===== src/rtl/compare_pkg.sv =====
// Shared types and sizing helpers for the chunk-serial magnitude comparator.
package compare_pkg;

    typedef enum logic [1:0] {
        IDLE = 2'd0,
        RUN  = 2'd1,
        DONE = 2'd2
    } state_t;

    function automatic int calc_nchunk(input int width, input int chunk);
        if (chunk < 1) begin
            return 1;
        end
        return width / chunk;
    endfunction

    // Index counter width, never narrower than one bit.
    function automatic int calc_idx_w(input int width, input int chunk);
        int n;
        n = calc_nchunk(width, chunk);
        return (n < 2) ? 1 : $clog2(n);
    endfunction

endpackage


===== src/rtl/compare_chunk.sv =====
// Combinational less-than / greater-than of one chunk pair, signed or unsigned.
module compare_chunk #(
    parameter int CHUNK = 16
) (
    input  logic [CHUNK-1:0] a,
    input  logic [CHUNK-1:0] b,
    input  logic             is_signed,
    output logic             lt,
    output logic             gt
);

    logic signed [CHUNK-1:0] a_s;
    logic signed [CHUNK-1:0] b_s;

    assign a_s = a;
    assign b_s = b;

    always_comb begin
        if (is_signed) begin
            lt = (a_s < b_s);
            gt = (a_s > b_s);
        end else begin
            lt = (a < b);
            gt = (a > b);
        end
    end

endmodule


===== src/rtl/compare_serial.sv =====
// Multi-cycle comparator: walks latched operands one chunk per cycle, MSB chunk
// first, and stops at the first unequal chunk.
module compare_serial
    import compare_pkg::*;
#(
    parameter int WIDTH = 64,
    parameter int CHUNK = 16
) (
    input  logic             clk,
    input  logic             rst,
    input  logic             start,
    input  logic             signed_mode,
    input  logic [WIDTH-1:0] A,
    input  logic [WIDTH-1:0] B,
    output logic             busy,
    output logic             done,
    output logic             LT,
    output logic             EQ,
    output logic             GT
);

    localparam int NCHUNK = calc_nchunk(WIDTH, CHUNK);
    localparam int IDX_W  = calc_idx_w(WIDTH, CHUNK);
    localparam logic [IDX_W-1:0] LAST_IDX = IDX_W'(NCHUNK - 1);

    if (CHUNK < 1 || (WIDTH % ((CHUNK < 1) ? 1 : CHUNK)) != 0) begin : g_bad_chunk
        $error("compare_serial: CHUNK must be >= 1 and divide WIDTH");
    end

    state_t           state;
    state_t           state_nxt;
    logic [WIDTH-1:0] a_q;
    logic [WIDTH-1:0] b_q;
    logic             signed_q;
    logic [IDX_W-1:0] idx;
    logic [WIDTH-1:0] a_shift;
    logic [WIDTH-1:0] b_shift;
    logic             chunk_signed;
    logic             chunk_lt;
    logic             chunk_gt;
    logic             accept;

    assign accept = (state == IDLE) && start;

    // Operands shift left each RUN cycle so the chunk under test is always on top.
    if (NCHUNK > 1) begin : g_shift
        assign a_shift = {a_q[WIDTH-CHUNK-1:0], {CHUNK{1'b0}}};
        assign b_shift = {b_q[WIDTH-CHUNK-1:0], {CHUNK{1'b0}}};
    end else begin : g_no_shift
        assign a_shift = a_q;
        assign b_shift = b_q;
    end

    // Only the sign-carrying MSB chunk is compared as two's complement.
    assign chunk_signed = signed_q && (idx == LAST_IDX);

    compare_chunk #(.CHUNK(CHUNK)) u_chunk (
        .a        (a_q[WIDTH-1 -: CHUNK]),
        .b        (b_q[WIDTH-1 -: CHUNK]),
        .is_signed(chunk_signed),
        .lt       (chunk_lt),
        .gt       (chunk_gt)
    );

    always_ff @(posedge clk) begin
        if (rst) begin
            state <= IDLE;
        end else begin
            state <= state_nxt;
        end
    end

    always_comb begin
        state_nxt = state;
        case (state)
            IDLE:    if (start) state_nxt = RUN;
            RUN:     if (chunk_lt || chunk_gt || idx == '0) state_nxt = DONE;
            DONE:    state_nxt = IDLE;
            default: state_nxt = IDLE;
        endcase
    end

    always_comb begin
        busy = (state != IDLE);
        done = (state == DONE);
    end

    always_ff @(posedge clk) begin
        if (accept) begin
            a_q      <= A;
            b_q      <= B;
            signed_q <= signed_mode;
        end else if (state == RUN) begin
            a_q <= a_shift;
            b_q <= b_shift;
        end
    end

    always_ff @(posedge clk) begin
        if (rst) begin
            idx <= '0;
        end else if (accept) begin
            idx <= LAST_IDX;
        end else if (state == RUN) begin
            idx <= idx - IDX_W'(1);
        end
    end

    always_ff @(posedge clk) begin
        if (rst) begin
            LT <= 1'b0;
            EQ <= 1'b0;
            GT <= 1'b0;
        end else if (state == RUN && state_nxt == DONE) begin
            LT <= chunk_lt;
            GT <= chunk_gt;
            EQ <= !(chunk_lt || chunk_gt);
        end
    end

endmodule

===== config.mk =====
export PLATFORM = asap7
export DESIGN_NAME = compare_serial
export DESIGN_NICKNAME = d
export VERILOG_FILES = /design/src/rtl/compare_pkg.sv /design/src/rtl/compare_chunk.sv /design/src/rtl/compare_serial.sv
export SDC_FILE = /design/constraint.sdc
export NUM_CORES = 1
export LEC_CHECK = 0
export ABC_CLOCK_PERIOD_IN_PS = 297
export BUFFER_PORTS_ARGS = -buffer_cell BUFx4_ASAP7_75t_R
export CAP_MARGIN = 40
export CELL_PAD_IN_SITES_DETAIL_PLACEMENT = 0
export CELL_PAD_IN_SITES_GLOBAL_PLACEMENT = 1
export CORE_ASPECT_RATIO = 1.5
export CORE_MARGIN = 3
export CORE_UTILIZATION = 43
export CORNER = TC
export CTS_BUF_LIST = BUFx16f_ASAP7_75t_R
export DETAILED_ROUTE_END_ITERATION = 6
export PLACE_DENSITY_LB_ADDON = 0.25
export SYNTH_ARGS = -nofsm -noshare
export SYNTH_HDL_FRONTEND = slang
export SYNTH_SLANG_ARGS = --single-unit

===== constraint.sdc =====
# times in ps, capacitances in fF
create_clock -name clk -period 297 [get_ports clk]
set_input_delay 29.7 -clock clk [delete_from_list [all_inputs] [get_ports clk]]
set_output_delay 29.7 -clock clk [all_outputs]
set_load 10 [all_outputs]

==> results.md, run 1 <==
- Worst Hold Class: in -> reg
- Synth async-reset ratio: 0
- Slew Viols, Final: 0
- # setup viols final: 0
- Register area share after synthesis: 0.4708
- Yosys top cell area share: 0.4708
- Core area: 190.7 sq um
- Mapped Nets: 779
- Max cap viols: 0
- XOR/XNOR Fraction of Synth Area: 0.03497
- CP Class: reg -> reg
- Die area: 403.3 sq um
- Sw Ratio: 0.2525
- GRT Total Usage: 0.06506
- Port bufs: 136
- Unrepaired setup endpoints after global routing: no
- Sink Count: 136
- Final wirelength: 2211 um
- I/O pin count: 137
- Yosys cell types: 29
- Die H: 23.14 um
- Nets@finish: 934
- Post-DR vias/cell: 6.702
- Skew-Pair Late Insertion Delay: 60 ps
- Worst-Margin Slew: 126.6 ps
- Layout Skew: 6.310 ps
- Longest Clk Path Bufs: 2
- ANT nets after route: 0
- Hold slack: 4.112 ps
- Adder-cell share of the synthesized area: 0.003116
- CTS tree: done
- Leak: 0.09395 uW
- R2R setup slack: 12 ps
- Status: finished clean
- Total power: 1908 uW
- CP max FO: 4
- First-pass GRT wire length: 3229 um
- Gate power share: 0.193
- Clock share of power: 0.423
- FP Rows: 62
- Num CTS Buffers: 17
- Max_slew headroom: 0.6042
- Max layer used: M5
- M2 wire length: 735 um
- # DRC: 0
- Setup TNS: 0 ps
- Drt wl/cell: 2.355 um
- Flop pwr share: 0.385
- Starting DRT DRC Count: 248
- CTS root buf: BUFx16f
- NetSw: 481.6 uW
- Worst EP required: 342 ps
- TritonRoute pass-1 iters: 4
- Slowest CP cell: DFFHQNx1
- M4 wire len: 260 um
- Peak VDD IR: 0.005007 V
- Chip width: 17.43 um
- Area Overhead vs Synth: 31.09%
- Min cycle time layout: 285.0 ps
- Largest net degree at the start of global routing: 78
- CP startpoint kind: register
- Synthesized area per cell: 0.1302 sq um
- Largest family of logic cells by synthesized area: compound AO/OA/AOI/OAI gates
- Crit path DAT: 330 ps
- Final hold vios: 0
- Post-synth top area cell: DFFHQNx1
- Clock slew at reported path FFs: 12 ps
- Global route total overflow: 0
- Worst-path cell chain: XNOR2x1, AND4x2, NAND2x1, OR5x2, OAI21x1, OA31x2
- Crit share post-route: 0.9597
- Share of cells above drive strength 1: 0.3092
- Post-synthesis cell count: 647
- Final Core Density: 0.5789
- Mapped cell area: 84.23 sq um
- Top FF cell, synth: DFFHQNx1
- Diodes inserted: 0
- Compound-cell area share of the yosys netlist: 0.2783
- Internal power: 1426 uW
- Crit-path max cell delay: 64 ps
- DP Wirelength: 1682 um
- Power density cells: 17,280 mW/mm^2
- Vias: 6,293
- Crit. End Element: register
- Flip-flop and latch count after synthesis: 136
- Max Freq: 3508 MHz
- Synth warn: 1
- H-tree Lvls: 4
- M3 Routed Length: 909 um
- Simple-Gate Fraction of Synth Area: 0.1013
- Largest cells by area after synthesis: DFFHQNx1, AO21x1, AO32x1
- Vias in the first global route: 6,130
- Global placer's final weighted congestion: 0.5389
- Initial Utilization: 0.4416
[cell families after synthesis]
group / Yosys count
compound gates: 215
xor+xnor: 18
fa+ha+maj: 2
buf+inv: 182
flops: 136
simple gates: 94
[routing by layer]
layer / vias to the layer above / track usage
M1: 2552 / -
M2: 3296 / 0.1148
M3: 330 / 0.1109
M4: 115 / 0.04172
M5: 0 / 0.05841
M6: 0 / 0
M7: - / 0
[synth_stat cells (6+ instances only)]
master / count
AO21x1: 99
AO221x1: 34
AO32x1: 65
BUFx2: 49
DFFHQNx1: 136
INVx1: 133
NAND2x1: 7
NOR2x1: 37
OR3x1: 33
XNOR2x2: 8
XOR2x2: 6
[metrics by stage]
step | instances | instance area, sq um | worst slack (ps)
finish | 939 | 110.4 | 11.95
global route | 939 | 110.4 | 2.341
CTS | 938 | 110.3 | 7.103
detailed placement | 872 | 99.70 | 4.173
global placement | 872 | 99.70 | 8.059
floorplan | 647 | 84.23 | 13.79
[what timing repair did]
| action | 4_1_cts | 5_1_grt |
|---|---|---|
| endpoints found under the setup margin | 0 | 2 |
| gates resized for setup | 0 | 0 |
| endpoints found under the hold margin | 34 | 0 |
| hold buffers | 34 | 0 |
| setup buffers | 0 | 1 |
[path summary, 6_finish.rpt]
check	cells after the start	endpoint	from
worst min register to register	2	b_q[39]$_DFFE_PP_	b_q[39]$_DFFE_PP_
worst max register to register	6	LT$_SDFFE_PP0P_	b_q[61]$_DFFE_PP_
worst min-delay path	2	a_q[19]$_DFFE_PP_	A[19]
worst max-delay path	6	LT$_SDFFE_PP0P_	b_q[61]$_DFFE_PP_
[registers in the layout (all words and copies together), names as in the netlist]
register and flops:
a_q 64, idx 2, LT 1, b_q 64, state 2, EQ 1, signed_q 1, GT 1
[worst max-delay path: cells and delay by family (launching register included)]
family,cells,cell delay [ps]
XOR/XNOR,1,29
AO/OA/AOI/OAI,2,64
AND/OR/NAND/NOR,3,113
flip-flops,1,64
[power groups by stage]
stage                     registers [uW]  logic (uW)  clock network [uW]
after floorplan                      742         279                   0
after global placement               745         355                   0
after detailed placement             747         358                   0
after CTS                            735         368                 813
after global routing                 739         386                 829
final                                734         367                 807
[area by class of cell]
cell class	count	area (sq um)
clock buffer	23	7.377
multi-input combinational	329	35.18
timing repair buffer	185	17.96
sequential	136	39.67
fill	1012	80.32
tap	124	3.616
clock inverter	9	0.7727
inverter	133	5.832
[placed cells by master, fill, tap and decap left out, types with 10 or more instances in the layout]
master / n
AO21x1: 99
OR3x1: 33
BUFx4: 136
BUFx2: 34
DFFHQNx1: 135
INVx1: 132
AO32x1: 65
BUFx3: 10
BUFx16f: 23
AO221x1: 34
NOR2x1: 37
No activity file was read; power rests on OpenSTA's default activity.
==> run 2, diff against run 1 <==
--- a/config.mk
+++ b/config.mk
@@ -6,17 +6,18 @@
 export NUM_CORES = 1
 export LEC_CHECK = 0
 export ABC_CLOCK_PERIOD_IN_PS = 297
-export BUFFER_PORTS_ARGS = -buffer_cell BUFx4_ASAP7_75t_R
+export BUFFER_PORTS_ARGS = -buffer_cell BUFx2_ASAP7_75t_R
 export CAP_MARGIN = 40
 export CELL_PAD_IN_SITES_DETAIL_PLACEMENT = 0
 export CELL_PAD_IN_SITES_GLOBAL_PLACEMENT = 1
 export CORE_ASPECT_RATIO = 1.5
 export CORE_MARGIN = 3
-export CORE_UTILIZATION = 43
+export CORE_UTILIZATION = 35
 export CORNER = TC
 export CTS_BUF_LIST = BUFx16f_ASAP7_75t_R
 export DETAILED_ROUTE_END_ITERATION = 6
 export PLACE_DENSITY_LB_ADDON = 0.25
+export RECOVER_POWER = 100
 export SYNTH_ARGS = -nofsm -noshare
 export SYNTH_HDL_FRONTEND = slang
 export SYNTH_SLANG_ARGS = --single-unit
==> run 2 against run 1 <==
Net effect:
- wire length increased by 2.8%
- non-clock buffer count increased by 29
- critical path depth decreased by 3
- largest cell class unchanged
- design area decreased by 2.8%
- clock skew decreased by 0.47 ps
==> results.md, run 2 (synthesis gave the netlist of run 1 again) <==
- Worst-Margin Slew: 132.4 ps
- FP Rows: 69
- Clock slew at reported path FFs: 12 ps
- Sink Count: 136
- # Post-CTS Setup Buffers: 0
- Port bufs: 136
- Nets@finish: 963
- Crit. End Element: output pin
- Most common cell after layout, fill and taps aside: BUFx2
- Post-DR vias/cell: 6.554
- Register Area: 39.67 sq um
- Placed instance area: 95.91 sq um
- Max cap viols: 0
- CTS tree: done
- Area Overhead vs Synth: 27.38%
- Min cycle time layout: 288.5 ps
- Area occupied by multi-input gates: 35.18 sq um
- Initial Utilization: 0.3578
- Slew Viols, Final: 0
- Die H: 25.00 um
- Die area: 466.6 sq um
- Diodes inserted: 0
- Status: finished clean
- Vias: 6,436
- Max_slew headroom: 0.5862
- CP startpoint kind: register
- Worst Hold Class: in -> reg
- Crit path DAT: 259 ps
- H-tree Lvls: 4
- Final hold vios: 0
- Power density cells: 16,320 mW/mm^2
- CP Class: reg -> out
- DP Wirelength: 1738 um
- Largest regs: a_q: 64 flops, b_q: 64 flops
- Share of cells above drive strength 1: 0.3318
- Num CTS Buffers: 17
- Unrepaired setup endpoints after global routing: no
- First-pass GRT wire length: 3368 um
- Starting DRT DRC Count: 258
- I/O pin count: 137
- Drt wl/cell: 2.314 um
- Global route total overflow: 0
- # setup viols final: 0
- Core area: 235.4 sq um
- Crit share post-route: 0.9715
- Final wirelength: 2272 um
- Global placer's final weighted congestion: 0.5575
- CP max FO: 61
- Max Freq: 3466 MHz
- Setup TNS: 0 ps
- Peak VDD IR: 0.004983 V
- Longest Clk Path Bufs: 2
- Vias in the first global route: 6,247
- Skew-Pair Late Insertion Delay: 61 ps
- Fillers: 1,242
- GRT Total Usage: 0.05848
- Leak: 0.08584 uW
- ANT nets after route: 0
- CTS root buf: BUFx16f
- Layout Skew: 5.838 ps
- Chip width: 18.67 um
- Worst EP required: 267 ps
- TritonRoute pass-1 iters: 4
- Most frequent cells in the layout: BUFx2, DFFHQNx1, INVx1
- # DRC: 0
- Largest net degree at the start of global routing: 87
- Design area: 107.3 sq um
[run 2: final timing paths]
check	start	endpoint	slack [ps]	depth (start not counted)
hold / removal	B[4]	b_q[4]$_SDFFCE_PN0P_	7	3
hold reg to reg	a_q[32]$_DFFE_PP_	a_q[32]$_DFFE_PP_	66	2
setup / recovery	state[1]$_SDFF_PP0_	done	8	3
setup reg to reg	b_q[63]$_DFFE_PP_	LT$_SDFFE_PP0P_	10	6
[run 2: final cells by class]
cell class,count,share of cell area
sequential,136,0.3698
multi-input combinational,329,0.3279
timing repair buffer,214,0.1489
inverter,133,0.05436
clock buffer,18,0.05381
tap,138,0.03751
clock inverter,14,0.007746
[run 2: layer usage]
metal,GRT usage,wire (um)
M6,0,0
M5,0.04297,244
M3,0.1007,956
M2,0.1139,792
M7,0,0
M4,0.03357,279
[run 2: what timing repair did]
item	CTS	global route
resized for setup	2	1
hold endpoints to repair	66	0
gates cloned	0	0
setup endpoints to repair	1	1
hold buffers	66	0
[run 2: critical path, cell delays in order (launching register included)]
cell	delay, ps
DFFHQNx2	63
BUFx5	58
NOR2x1	25
BUFx2	41
[run 2: stage by stage]
stage          setup WS [ps]  total power, uW  utilization  hold WS [ps]  std cells
2_1_floorplan          13.79             1020            -         27.11        647
3_3_place_gp           13.50             1080       0.4074         45.04        884
3_5_place_dp           9.779             1085       0.4074         44.17        884
4_1_cts                4.995             1762       0.4560         2.841        982
5_1_grt                1.389             1802       0.4558         5.284        982
6_report               8.478             1751       0.4558         7.475        982
[run 2: power by group]
group	switching [uW]	internal, uW	total [uW]
combinational	167	186	353
sequential	51.2	683	735
clock	240	424	664
total	458	1290	1750
